### src/rtl/add_serial_pkg.sv
// Shared types and elaboration helpers for the digit-serial adder/subtractor.
package add_serial_pkg;

  typedef enum logic [1:0] {
    StIdle = 2'd0,
    StAdd  = 2'd1,
    StDone = 2'd2
  } state_e;

  // Legal only for WIDTH >= 2 with DIGIT a non-zero divisor of WIDTH.
  function automatic bit params_ok(input int unsigned width, input int unsigned digit);
    return (width >= 2) && (digit != 0) && (digit <= width) && ((width % digit) == 0);
  endfunction

  function automatic int unsigned count_width(input int unsigned beats);
    return (beats > 1) ? $clog2(beats) : 1;
  endfunction

endpackage

### src/rtl/serial_digit_fa.sv
// DIGIT-bit ripple-carry full adder; also exposes the carry into its top bit.
module serial_digit_fa #(
  parameter int unsigned DIGIT = 1
) (
  input  logic [DIGIT-1:0] a,
  input  logic [DIGIT-1:0] b,
  input  logic             cin,
  output logic [DIGIT-1:0] s,
  output logic             cout,
  output logic             c_msb
);

  logic [DIGIT:0] c;

  assign c[0] = cin;

  for (genvar i = 0; i < DIGIT; i++) begin : g_bit
    assign s[i]   = a[i] ^ b[i] ^ c[i];
    assign c[i+1] = (a[i] & b[i]) | (c[i] & (a[i] ^ b[i]));
  end

  assign cout  = c[DIGIT];
  assign c_msb = c[DIGIT-1];

endmodule

### src/rtl/add_serial_param.sv
// Digit-serial adder/subtractor with valid/ready on both sides and carry/overflow flags.
// Optional saturation on signed overflow when ADD_SERIAL_SAT_EN is defined.
module add_serial_param
  import add_serial_pkg::*;
#(
  parameter int unsigned WIDTH = 8,
  parameter int unsigned DIGIT = 1
) (
  input  logic             clk,
  input  logic             rst_n,
  input  logic             in_valid,
  output logic             in_ready,
  input  logic [WIDTH-1:0] a,
  input  logic [WIDTH-1:0] b,
  input  logic             sub,
  output logic             out_valid,
  input  logic             out_ready,
  output logic [WIDTH-1:0] sum,
  output logic             carry_out,
  output logic             overflow
);

  if (!params_ok(WIDTH, DIGIT)) begin : g_bad_params
    $error("add_serial_param: WIDTH must be >= 2 and a multiple of DIGIT");
  end

  localparam int unsigned BEATS = WIDTH / DIGIT;
  localparam int unsigned CW    = count_width(BEATS);
  localparam logic [CW-1:0] LastBeat = CW'(BEATS - 1);

  state_e           state_q, state_d;
  logic [WIDTH-1:0] a_q, a_d;
  logic [WIDTH-1:0] b_q, b_d;
  logic [WIDTH-1:0] sum_q, sum_d;
  logic [CW-1:0]    count_q, count_d;
  logic             carry_q, carry_d;
  logic             co_q, co_d;
  logic             ov_q, ov_d;

  logic [DIGIT-1:0]       fa_s;
  logic                   fa_cout;
  logic                   fa_cmsb;
  logic [WIDTH+DIGIT-1:0] sum_cat;

  serial_digit_fa #(
    .DIGIT(DIGIT)
  ) u_fa (
    .a    (a_q[DIGIT-1:0]),
    .b    (b_q[DIGIT-1:0]),
    .cin  (carry_q),
    .s    (fa_s),
    .cout (fa_cout),
    .c_msb(fa_cmsb)
  );

  // New digit enters from the MSB side; after BEATS shifts the LSB digit is at the bottom.
  assign sum_cat = {fa_s, sum_q};

  always_comb begin
    state_d = state_q;
    a_d     = a_q;
    b_d     = b_q;
    sum_d   = sum_q;
    count_d = count_q;
    carry_d = carry_q;
    co_d    = co_q;
    ov_d    = ov_q;

    unique case (state_q)
      StIdle: begin
        if (in_valid) begin
          a_d     = a;
          b_d     = sub ? ~b : b;
          carry_d = sub;
          count_d = '0;
          sum_d   = '0;
          state_d = StAdd;
        end
      end
      StAdd: begin
        sum_d   = sum_cat[WIDTH+DIGIT-1:DIGIT];
        a_d     = a_q >> DIGIT;
        b_d     = b_q >> DIGIT;
        carry_d = fa_cout;
        count_d = count_q + CW'(1);
        if (count_q == LastBeat) begin
          co_d    = fa_cout;
          ov_d    = fa_cmsb ^ fa_cout;
          state_d = StDone;
`ifdef ADD_SERIAL_SAT_EN
          // a_q now holds only the top digit of A, so its MSB is A's sign.
          if (fa_cmsb ^ fa_cout) begin
            sum_d = a_q[DIGIT-1] ? {1'b1, {(WIDTH-1){1'b0}}} : {1'b0, {(WIDTH-1){1'b1}}};
          end
`endif
        end
      end
      StDone: begin
        if (out_ready) begin
          state_d = StIdle;
        end
      end
      default: state_d = StIdle;
    endcase
  end

  always_ff @(posedge clk or negedge rst_n) begin
    if (!rst_n) begin
      state_q <= StIdle;
      a_q     <= '0;
      b_q     <= '0;
      sum_q   <= '0;
      count_q <= '0;
      carry_q <= 1'b0;
      co_q    <= 1'b0;
      ov_q    <= 1'b0;
    end else begin
      state_q <= state_d;
      a_q     <= a_d;
      b_q     <= b_d;
      sum_q   <= sum_d;
      count_q <= count_d;
      carry_q <= carry_d;
      co_q    <= co_d;
      ov_q    <= ov_d;
    end
  end

  assign in_ready  = (state_q == StIdle);
  assign out_valid = (state_q == StDone);
  assign sum       = sum_q;
  assign carry_out = co_q;
  assign overflow  = ov_q;

endmodule
### config.mk
export PLATFORM = asap7
export DESIGN_NAME = add_serial_param
export DESIGN_NICKNAME = d
export VERILOG_FILES = /design/src/rtl/add_serial_pkg.sv /design/src/rtl/serial_digit_fa.sv /design/src/rtl/add_serial_param.sv
export SDC_FILE = /design/constraint.sdc
export NUM_CORES = 1
export LEC_CHECK = 0
export BUFFER_PORTS_ARGS = -buffer_cell BUFx2_ASAP7_75t_R
export CAP_MARGIN = 20
export CORE_MARGIN = 1.5
export CORE_UTILIZATION = 30
export CORNER = BC
export CTS_CLUSTER_DIAMETER = 8
export DETAILED_ROUTE_END_ITERATION = 10
export MAX_ROUTING_LAYER = M5
export PLACE_DENSITY = 0.6
export SYNTH_ARGS = -nofsm -noshare
export SYNTH_HDL_FRONTEND = slang
export SYNTH_SLANG_ARGS = --single-unit
### constraint.sdc
# times in ps, capacitances in fF
create_clock -name clk -period 158 [get_ports clk]
set_clock_uncertainty 10 [all_clocks]
set_input_delay 31.6 -clock clk [delete_from_list [all_inputs] [get_ports clk]]
set_output_delay 31.6 -clock clk [all_outputs]
set_load 3 [all_outputs]
## After elaboration in Yosys (flattened, before gate mapping)

Index checks and enable logic that the tools add are counted.

| word-level totals | value |
|---|---|
| register bits after elaboration | 32 |
| latch bits | 0 |
| memory bits (writable) | 0 |
| ROM bits | 0 |
| input bits | 21 |
| output and inout port bits | 12 |
| memories | 0 |

| operators by class | value |
|---|---|
| add/sub/neg operators | 1 |
| $mul | 0 |
| div/mod/pow operators | 0 |
| order comparisons | 0 |
| equal/unequal tests | 6 |
| shift-type cells | 0 |
| multiplexer cells | 15 |
| bitwise logic cells | 7 |
| reduce and logical (&&, ||, !) cells | 5 |

Operators by type and width:

| operator | count |
|---|---|
| $pmux 8 s2 | 3 |
| $mux 8 | 4 |
| $not 8->8 | 1 |
| $mux 2 | 3 |
| $pmux 2 s3 | 1 |
| $pmux 3 s2 | 1 |
| $ne 2x2->1 const B | 2 |
| $reduce_and 2->1 | 2 |
| $add 3x1->3 const B | 1 |
| $eq 3x3->1 const B | 1 |
| $mux 3 | 1 |
| $reduce_and 3->1 | 1 |
| $xor 1x1->1 | 3 |
| $and 1x1->1 | 2 |
| $eq 2x1->1 const B | 1 |
| $eq 2x2->1 const B | 1 |
| $logic_not 2->1 | 1 |
| $ne 2x1->1 const B | 1 |
| $pmux 1 s2 | 1 |
| $reduce_bool 2->1 | 1 |
| $mux 1 | 1 |
| $or 1x1->1 | 1 |

## Longest topological paths before layout

Gate-level depths: netlist of the first run.

| logic depth | value |
|---|---|
| depth after elaboration | 4 |
| mapped depth | 5 |

## Hierarchy

A second synthesis of the first run with hierarchy kept.

| second synthesis, totals | value |
|---|---|
| cell total of the unflattened synthesis | 159 |
| area, all modules | 24.422 um^2 |

Modules (own cells, without submodules):

| module | instances | cells an instance | area each (um^2) |
|---|---|---|---|
| add_serial_param | 1 | 155 | 23.999 |
| serial_digit_fa | 1 | 4 | 0.423 |

## Worst setup path before layout of the first run

No wires, ideal clock.

| timing path | value |
|---|---|
| kind | reg2reg |
| start | register state_q[0] |
| end | register co_q, in the netlist carry_out |
| setup time | 14.6 ps |
| arrival time | 139.4 ps |
| slack | -6.0 ps |
| stages on the path, launching flop included | 6 |
| buffers on the path | 1 |
| clock period less this slack | 164.0 ps |
| cells stage by stage | DFFASRHQNx1 > BUFx6f > OR4x1 > OR2x2 > NAND2x1 > OA21x2 |

| on the way | value |
|---|---|
| word-level cells in the longest chain between the ends | 2 |

Ends and longest elaborated chain:

| item | line | source |
|---|---|---|
| from (decl) | add_serial_param.sv:31 | `state_e state_q, state_d;` |
| from (signal assigned) | add_serial_param.sv:109 | `state_q <= StIdle;` |
| from (signal assigned) | add_serial_param.sv:118 | `state_q <= state_d;` |
| $eq 2x1->1 | add_serial_param.sv:69 | `unique case (state_q)` |
| $reduce_and 2->1 (no source line) | -- |  |
| to (signal assigned) | add_serial_param.sv:124 | `co_q <= co_d;` |
| to (decl) | add_serial_param.sv:37 | `logic co_q, co_d;` |

Every way passes these cells.
A chain may end at the register's enable or synchronous reset.

## Final worst setup path of the first run

| timing path | value |
|---|---|
| start | register state_q[1] |
| end | output out_valid |

| on the way | value |
|---|---|
| word-level cells in the longest chain between the ends | 1 |

Ends and longest elaborated chain:

| item | line | source |
|---|---|---|
| $eq 2x2->1 | add_serial_param.sv:130 | `assign out_valid = (state_q == StDone);` |
| to (decl) | add_serial_param.sv:16 | `output logic out_valid,` |

Every way passes these cells.

==> impl_metrics.ini, run 1 <==
[grt]
grt_overflow = 0
vias_in_the_first_global_route = 1674
first_pass_grt_wire_length_um = 795
grt.total_usage = 0.0571
grt_max_degree = 33

[floorplan]
floorplan.rows = 32
chipHeight_um = 11.9
initial_utilization = 0.310
die_w_um = 11.9
ioPinCount = 33
die_footprint_sq_um = 142
core_area_sq_um = 77.0

[logic_synthesis]
synth_comb_area_leader = compound AO/OA/AOI/OAI gates
synthesis.area_per_instance_sq_um = 0.156
yosysTopAreaCellShare = 0.508
synth_simple_gate_area_frac = 0.0866
post_synth_xor_area_fraction = 0.0604
synth-warning-count = 1
synthesis.area_sq_um = 23.9
synth_cells = 153
post_synth_fa_ha_maj_area_fraction = 0.00854
synth_area_leader_cell = DFFASRHQNx1_ASAP7_75t_R
synth_seq_area_share = 0.508
yosys_register_bits = 32
post_synthesis_compound_gate_area_fraction = 0.232
netlist_top_cells_area = DFFASRHQNx1_ASAP7_75t_R, INVx1_ASAP7_75t_R, XNOR2x2_ASAP7_75t_R
count_of_unique_library_cells_instantiated_by_yosys = 28

[cts]
cts-buffers-inserted = 5
clock_path_buffers = 2
clk_pin_slew_worst_paths_ps = 24
number_of_sinks_handled_by_clock_tree_synthesis = 32
root_buffer = BUFx2_ASAP7_75t_R
cts-htree-levels = 2
worstSkewPairLatency_ps = 37
tritoncts_clock_tree = done

[critical_path]
critPathTopFamily = flip-flops
crit_type = reg2out
setup.worst_path.end_class = primary output
critical_path.cell_chain = BUFx3, INVx3, AND2x4, BUFx6f
regToRegSetupSlack_ps = -21
worstSetupStartpointType = flip-flop
cp_slowest_cell = DFFASRHQNx1_ASAP7_75t_R
crit_path_max_fanout = 3
cp_data_arrival_time_ps = 139
slowest_delay_ps = 50
critical_path_buf_inv_count = 3
cp_required_ps = 116

[route]
drt-total-wl_um = 508
drtIter0Drc = 60
dr_total_vias = 1831
detail_routed_net_length_per_standard_cell_um = 1.59
viasPerCell = 5.72
drc = 0
detail-route-antenna-nets = 0
drtPass1Iterations = 6

[placed_design]
dp_hpwl_um = 353
placedInstanceArea_sq_um = 30.0
io_buffers = 32
dp_worst_setup_slack_ps = -3.16
place.gp.congestion = 0.537

[cells_and_area]
utilization = 0.442
design.final.nets = 277
num_antenna_cells = 0
syn2layout_area_growth_pct = 42.3
final_cell_mix = BUFx2_ASAP7_75t_R, INVx1_ASAP7_75t_R, DFFASRHQNx1_ASAP7_75t_R, TIEHIx1_ASAP7_75t_R, BUFx3_ASAP7_75t_R
filler_cell_count = 410
drive_above_1_share = 0.477
mostFrequentLayoutCell = BUFx2_ASAP7_75t_R
fin_area_sq_um = 34.0

[power]
peakVddDrop_mv = 12.0
cellLeakagePower_nw = 18.4
pwr_density_cell_mw_per_mm2 = 55200

[timing]
max_freq_mhz = 5540
hold_viol = 0
final_period_minus_worst_setup_slack_ps = 180
finalCritPeriodShare = 1.14
grt_setup_unrepaired = yes
timing.final.ws_setup_ps = -22.5
timing.final.setup_violations = 24
final-max-slew-violation-count = 0
max_slew_margin_vs_limit = 0.671
worst-slew-pin-transition_ps = 105

[run]
number_of_maximum_capacitance_constraint_violations = 0

[status]
violations = negative setup slack
run_status = complete, but fails checks

[worst_hold_path]
worst_hold_path_type = in2reg
## cells by family after synthesis
family	Yosys count
xor gates and xnor gates	9
adders and majority gates	1
AOI/OAI and AO/OA	45
other	1
DFF	32
buffers and inverters	43
and+or+nand+nor	22
## worst min-delay path, stage by stage
cell and delay [ps]:
BUFx2_ASAP7_75t_R 11, INVx1_ASAP7_75t_R 5, OA211x2_ASAP7_75t_R 18, AOI21x1_ASAP7_75t_R 5
## sequential cells by signal (all words and copies together), names as in the netlist
name	flops
state_q	2
a_q	8
carry_out	1
sum	8
overflow	1
carry_q	1
count_q	3
b_q	8
## what timing repair did
action	4_1_cts	5_1_grt
resized for setup	17	8
hold buffers	3	0
setup buffers	10	9
pin swaps	4	5
endpoints found under the hold margin	3	0
cloned	4	0
endpoints found under the setup margin	23	33
## cell type report
type / instances / area [sq um] / share of cell area
well taps: 64 / 1.87 / 0.0549
tie cells: 32 / 1.40 / 0.0412
clock buffers: 7 / 0.671 / 0.0197
inverters: 34 / 1.56 / 0.0459
multi-input cells: 80 / 9.91 / 0.292
repair buffers: 70 / 6.39 / 0.188
clock inverters: 1 / 0.0729 / 0.00214
flip-flops and latches: 32 / 12.1 / 0.357
## stage by stage
step	total power, mW	hold WS (ps)	std cells	TNS (ps)
after floorplan	1.31	4.70	184	-13.0
after global placement	1.48	28.4	286	-12.7
after detailed placement	1.49	28.7	286	-36.1
after CTS	1.80	8.13	311	-238
after global routing	1.94	6.87	320	-425
final	1.88	8.54	320	-325
## cells in the mapped netlist, drive strengths merged
library cell and number:
AND2 4, OR2 2, OAI21 3, AOI21 7, AO22 1, OR3 8
XOR2 1, NOR2 1, OR4 2, OA211 9, OA21 5, XNOR2 8
OAI22 1, NAND2 5, TIEHI 1, BUF 9, OA222 7, DFFASRHQN 32
INV 34, AO32 9, FA 1, AO21 3
## power breakdown
| group | internal (mW) | switching, mW | total, mW |
|---|---|---|---|
| registers | 0.486 | 0.0803 | 0.566 |
| clock network | 0.0965 | 0.106 | 0.203 |
| logic | 0.609 | 0.499 | 1.11 |
## worst paths after layout
path,start,endpoint,cells after the start
hold / removal,a[1],a_q[1],4
setup / recovery,state_q[1],out_valid,4
min in group asynchronous,rst_n,carry_out,2
hold reg to reg,a_q[4],a_q[4],1
setup reg to reg,state_q[1],a_q[6],7
max in group asynchronous,rst_n,count_q[1],2
## routing by layer
layer | part of all wire | wire length (um) | track usage
M7 | 0 | 0 | -
M6 | 0 | 0 | -
M5 | 0.037 | 19 | 0.0122
M4 | 0.093 | 47 | 0.0190
M3 | 0.47 | 237 | 0.0804
M2 | 0.40 | 204 | 0.103
No activity file was read; power rests on OpenSTA's default activity.
==> inputs of run 2 (changes only) <==
CORE_ASPECT_RATIO = 1.5   (was not set)
==> run 2 against run 1 <==
Effect of this change:
- the run ends with negative hold slack, negative setup slack unresolved
- largest power group unchanged
- sequential share of layout area up 0.58 points
- critical path depth down 1
- final cell count up 1.6%
- highest routed layer unchanged
- global-route usage down 0.071 points
==> impl_metrics.ini, run 2 (synthesized netlist as in run 1, its figures left out) <==
[grt]
first_pass_grt_wire_length_um = 820
vias_in_the_first_global_route = 1689
grt.total_usage = 0.0564
grt_max_degree = 33
grt_overflow = 0

[floorplan]
floorplan.rows = 40
core_area_sq_um = 78.1
chipHeight_um = 13.9
die_w_um = 10.3
die_footprint_sq_um = 143
ioPinCount = 33
initial_utilization = 0.306

[timing]
finalCritPeriodShare = 1.14
grt_setup_unrepaired = yes
timing.final.setup_violations = 29
final_period_minus_worst_setup_slack_ps = 179
hold_viol = 6
final-max-slew-violation-count = 0
max_freq_mhz = 5570
whs_ps = -1.29
max_slew_margin_vs_limit = 0.668
worst-slew-pin-transition_ps = 106
timing.final.ws_setup_ps = -21.4

[critical_path]
critical_path.cell_chain = BUFx3, AND2x4, BUFx6f
cp_required_ps = 116
regToRegEndpoint = b_q[3]
reg2reg_from = state_q[1]
cp_slowest_cell = DFFASRHQNx1_ASAP7_75t_R
slowest_delay_ps = 47
setup.worst_path.end_class = primary output
crit_type = reg2out
r2r.worst_path.cells = 7
cp_data_arrival_time_ps = 138
worst_setup_path_startpoint = state_q[0]
regToRegSetupSlack_ps = -19
worstSetupStartpointType = flip-flop
crit_path_max_fanout = 4

[placed_design]
place.gp.congestion = 0.536
placedInstanceArea_sq_um = 30.5
io_buffers = 32
dp_hpwl_um = 357

[worst_hold_path]
worst_hold_path_type = in2async

[cells_and_area]
fin_area_sq_um = 33.5
design.final.nets = 267
filler_cell_count = 381
drive_above_1_share = 0.453
syn2layout_area_growth_pct = 40.0
final_cell_mix = DFFASRHQNx1_ASAP7_75t_R, TIEHIx1_ASAP7_75t_R, INVx1_ASAP7_75t_R, BUFx2_ASAP7_75t_R, BUFx3_ASAP7_75t_R
num_antenna_cells = 0

[status]
violations = negative hold slack, negative setup slack
run_status = complete, but fails checks

[route]
drc = 0
drtIter0Drc = 44
detail-route-antenna-nets = 0
detail_routed_net_length_per_standard_cell_um = 1.51
viasPerCell = 5.43
dr_total_vias = 1764
drtPass1Iterations = 3
drt-total-wl_um = 492

[cts]
root_buffer = BUFx4_ASAP7_75t_R
number_of_sinks_handled_by_clock_tree_synthesis = 32
cts-htree-levels = 2
worstSkewPairLatency_ps = 40
clk_pin_slew_worst_paths_ps = 15
tritoncts_clock_tree = done
clock_path_buffers = 2
cts-buffers-inserted = 5

[power]
pwr_density_cell_mw_per_mm2 = 55200
peakVddDrop_mv = 10.3
total_power_mw = 1.85
cellLeakagePower_nw = 16.9

[run]
number_of_maximum_capacitance_constraint_violations = 0
run 2: layout make-up:
type                    count  area (sq um)  share of cell area
clock buffers               7         0.860              0.0257
inverters                  34          1.62              0.0484
multi-input cells          78          9.54               0.285
flip-flops and latches     32          12.1               0.363
well taps                  80          2.33              0.0697
tie cells                  32          1.40              0.0418
repair buffers             62          5.58               0.167
run 2: critical path: cells and delay by family (launching register included):
| family | cells | cell delay [ps] |
|---|---|---|
| simple gates | 1 | 16 |
| flops | 1 | 47 |
| buf+inv | 2 | 33 |
run 2: worst max path at each step:
stage,to,depth (start not counted)
6_report,in_ready,3
5_1_grt,in_ready,3
2_1_floorplan,carry_out,5
3_3_place_gp,b_q[2],5
3_5_place_dp,b_q[3],5
4_1_cts,in_ready,3
run 2: power breakdown:
group | leakage (nW) | internal (mW) | switching (mW)
clock | 0.685 | 0.132 | 0.0992
combinational | 12.6 | 0.567 | 0.477
sequential | 3.59 | 0.488 | 0.0834
total | 16.9 | 1.19 | 0.660
run 2: metrics by stage:
step,instances,hold slack [ps],setup WS [ps],utilization,TNS (ps)
6_report,325,-1.29,-21.4,0.428,-368
2_1_floorplan,184,4.70,-6.04,-,-13.0
4_1_cts,317,0.514,-28.2,0.414,-193
3_3_place_gp,302,28.6,0.360,0.390,0
3_5_place_dp,302,29.0,-1.20,0.390,-5.56
5_1_grt,325,1.84,-25.5,0.428,-484
run 2: timing repair:
action,4_1_cts,5_1_grt
pin swaps,1,14
cloned,1,0
hold endpoints to repair,2,0
endpoints found under the setup margin,17,29
hold buffers,2,0
setup buffers,5,8
resized for setup,9,14
run 2: per-layer routing:
metal | vias up | track usage | wire, um
M7 | - | - | 0
M6 | 0 | - | 0
M5 | 0 | 0.0148 | 14
M4 | 19 | 0.0121 | 30
M3 | 92 | 0.0875 | 255
M2 | 981 | 0.0959 | 190
M1 | 672 | - | -
==> inputs of run 3 (changes only) <==
ABC_AREA = 1   (was not set)
PLACE_DENSITY = 0.59   (was 0.6)
==> run 3 against run 2 <==
Effect of this change:
- final cell count grew 21%
- maximum frequency grew 0.68%
- the flow finishes with violations (negative setup slack)
- largest power group unchanged
- sequential share of layout area shrank 6.0 points
- register-to-register slack is essentially flat
- largest cell class is now multi-input combinational cells
- total power grew 19%
- via count grew 9.3%
- die area grew 15%
- routed wire length grew 6.9%
- synthesized cell count grew 31%
- critical path depth grew 1
- highest routed layer unchanged
- worst hold slack gained 2.6 ps
- global-route usage shrank 0.26 points
==> impl_metrics.ini, run 3 <==
[cts]
number_of_sinks_handled_by_clock_tree_synthesis = 32
cts-buffers-inserted = 5
clk_pin_slew_worst_paths_ps = 15
cts-htree-levels = 2
tritoncts_clock_tree = done
worstSkewPairLatency_ps = 41
clock_path_buffers = 2
root_buffer = BUFx4_ASAP7_75t_R

[logic_synthesis]
count_of_unique_library_cells_instantiated_by_yosys = 25
synthFlopType = DFFASRHQNx1_ASAP7_75t_R
synth_area_leader_cell = DFFASRHQNx1_ASAP7_75t_R
synth-warning-count = 1
yosys-top-cells-count = INVx1_ASAP7_75t_R, DFFASRHQNx1_ASAP7_75t_R, OAI21x1_ASAP7_75t_R
synthesis.area_per_instance_sq_um = 0.143
synth_most_common_cell = INVx1_ASAP7_75t_R
synth_seq_area_share = 0.422
netlist_top_cells_area = DFFASRHQNx1_ASAP7_75t_R, OAI21x1_ASAP7_75t_R, NOR2x1_ASAP7_75t_R
share_of_flip_flops_with_an_asynchronous_set_or_reset = 1.00
synth_cells = 201
yosys_register_bits = 32
yosysTopAreaCellShare = 0.422
synthesis.area_sq_um = 28.7

[worst_hold_path]
worst_hold_path_type = in2reg
hold_path_startpoint = a[3]
hold_path_end = a_q[3]
min_path_cells = 5

[critical_path]
regToRegEndpoint = a_q[4]
setup.worst_path.end_class = primary output
crit_type = reg2out
r2r.worst_path.cells = 6
regToRegSetupSlack_ps = -17
worstSetupStartpointType = flip-flop
worst_setup_path_startpoint = state_q[1]
cp_required_ps = 116
cp_data_arrival_time_ps = 137
reg2reg_from = state_q[0]
crit_path_max_fanout = 3

[route]
drt-total-wl_um = 526
drtIter0Drc = 26
detail-route-antenna-nets = 0
viasPerCell = 4.92
detail_routed_net_length_per_standard_cell_um = 1.34
drc = 0
dr_total_vias = 1928
drtPass1Iterations = 2

[power]
cellLeakagePower_nw = 20.3
peakVddDrop_mv = 12.9
pwr_density_cell_mw_per_mm2 = 54700
total_power_mw = 2.20

[grt]
grt_max_degree = 33
grt_overflow = 0
first_pass_grt_wire_length_um = 870
grt.total_usage = 0.0538
vias_in_the_first_global_route = 1895

[placed_design]
io_buffers = 32
post-place-cells = 357
place.gp.congestion = 0.528
placedInstanceArea_sq_um = 35.4
dp_hpwl_um = 390
dp_worst_setup_slack_ps = -5.94

[cells_and_area]
mostFrequentLayoutCell = INVx1_ASAP7_75t_R
syn2layout_area_growth_pct = 39.6
filler_cell_count = 502
fin_area_sq_um = 40.1
finalNonFillerCells = 392
drive_above_1_share = 0.399
utilization = 0.435
design.final.nets = 327
final_cell_mix = INVx1_ASAP7_75t_R, BUFx2_ASAP7_75t_R, DFFASRHQNx1_ASAP7_75t_R, TIEHIx1_ASAP7_75t_R, BUFx3_ASAP7_75t_R
num_antenna_cells = 0

[timing]
worst-slew-pin-transition_ps = 114
grt_setup_unrepaired = yes
final-max-slew-violation-count = 0
timing.final.setup_violations = 29
whs_ps = 1.31
max_slew_margin_vs_limit = 0.643
fin_tns_setup_ps = -239
final_period_minus_worst_setup_slack_ps = 178
timing.final.ws_setup_ps = -20.2
max_freq_mhz = 5610
hold_viol = 0
finalCritPeriodShare = 1.13

[run]
number_of_maximum_capacitance_constraint_violations = 0

[floorplan]
chipHeight_um = 15.0
ioPinCount = 33
die_footprint_sq_um = 165
initial_utilization = 0.312
die_w_um = 11.0
floorplan.rows = 43
core_area_sq_um = 92.2

[status]
violations = negative setup slack
run_status = complete, but fails checks
==> run 3: cell types whose count changed after synthesis, moves of 7 or more <==
cell	delta
INVx1_ASAP7_75t_R	+9
OA211x2_ASAP7_75t_R	-9
OR3x1_ASAP7_75t_R	-8
AO32x1_ASAP7_75t_R	-9
OA222x2_ASAP7_75t_R	-7
OAI22x1_ASAP7_75t_R	+10
NOR2x1_ASAP7_75t_R	+23
OAI21x1_ASAP7_75t_R	+23
NAND2x1_ASAP7_75t_R	+11
NOR3x1_ASAP7_75t_R	+8
XOR2x2_ASAP7_75t_R	+7
==> run 3: worst max-delay path by stage <==
stage                     to  slack [ps]  cells past startpoint
finish              in_ready         -20                      4
global route        in_ready         -26                      4
CTS                 in_ready         -23                      4
detailed placement    b_q[6]          -6                      5
global placement      a_q[6]          -2                      4
floorplan            carry_q         -11                      6
==> run 3: worst max-delay path, stage by stage (launching register included) <==
cell                     delay (ps)
DFFASRHQNx1_ASAP7_75t_R          43
BUFx3_ASAP7_75t_R                21
NAND2x2_ASAP7_75t_R              11
INVx2_ASAP7_75t_R                 6
BUFx6f_ASAP7_75t_R               12
==> run 3: final cells by class <==
type                    count  area [sq um]  share of cell area
clock inverters             1        0.0729             0.00182
inverters                  45          2.17              0.0542
well taps                  86          2.51              0.0625
repair inverters            1        0.0583             0.00145
multi-input cells         112          14.1               0.352
flip-flops and latches     32          12.1               0.302
repair buffers             76          6.81               0.170
clock buffers               7         0.860              0.0214
tie cells                  32          1.40              0.0349
==> run 3: cell families after synthesis <==
kind of cell / Yosys count / share of synthesized area
AO/OA/AOI/OAI: 48 / 0.204
XOR/XNOR: 10 / 0.0558
adder cells (fa/ha/maj): 1 / 0.00710
buffers and inverters: 56 / 0.116
flip-flops: 32 / 0.422
other: 1 / 0.00152
AND/OR/NAND/NOR: 53 / 0.193
==> run 3: metal layers <==
layer,wire (um),up-vias,global-route usage
M1,-,789,-
M2,195,1060,0.0783
M3,276,57,0.0863
M4,21,22,0.0128
M5,33,0,0.0240
M6,0,0,-
M7,0,-,-
==> run 3: repair_timing <==
item                                    CTS  global route
endpoints found under the setup margin   35            35
gates cloned                              1             0
hold buffers                              4             1
setup buffers                            16             6
resized for setup                        14            16
endpoints found under the hold margin     6             1
pin swaps                                 2             9
==> run 3: where the power goes <==
group,internal (mW),switching [mW]
Combinational,0.607,0.781
Clock,0.135,0.110
Sequential,0.488,0.0746
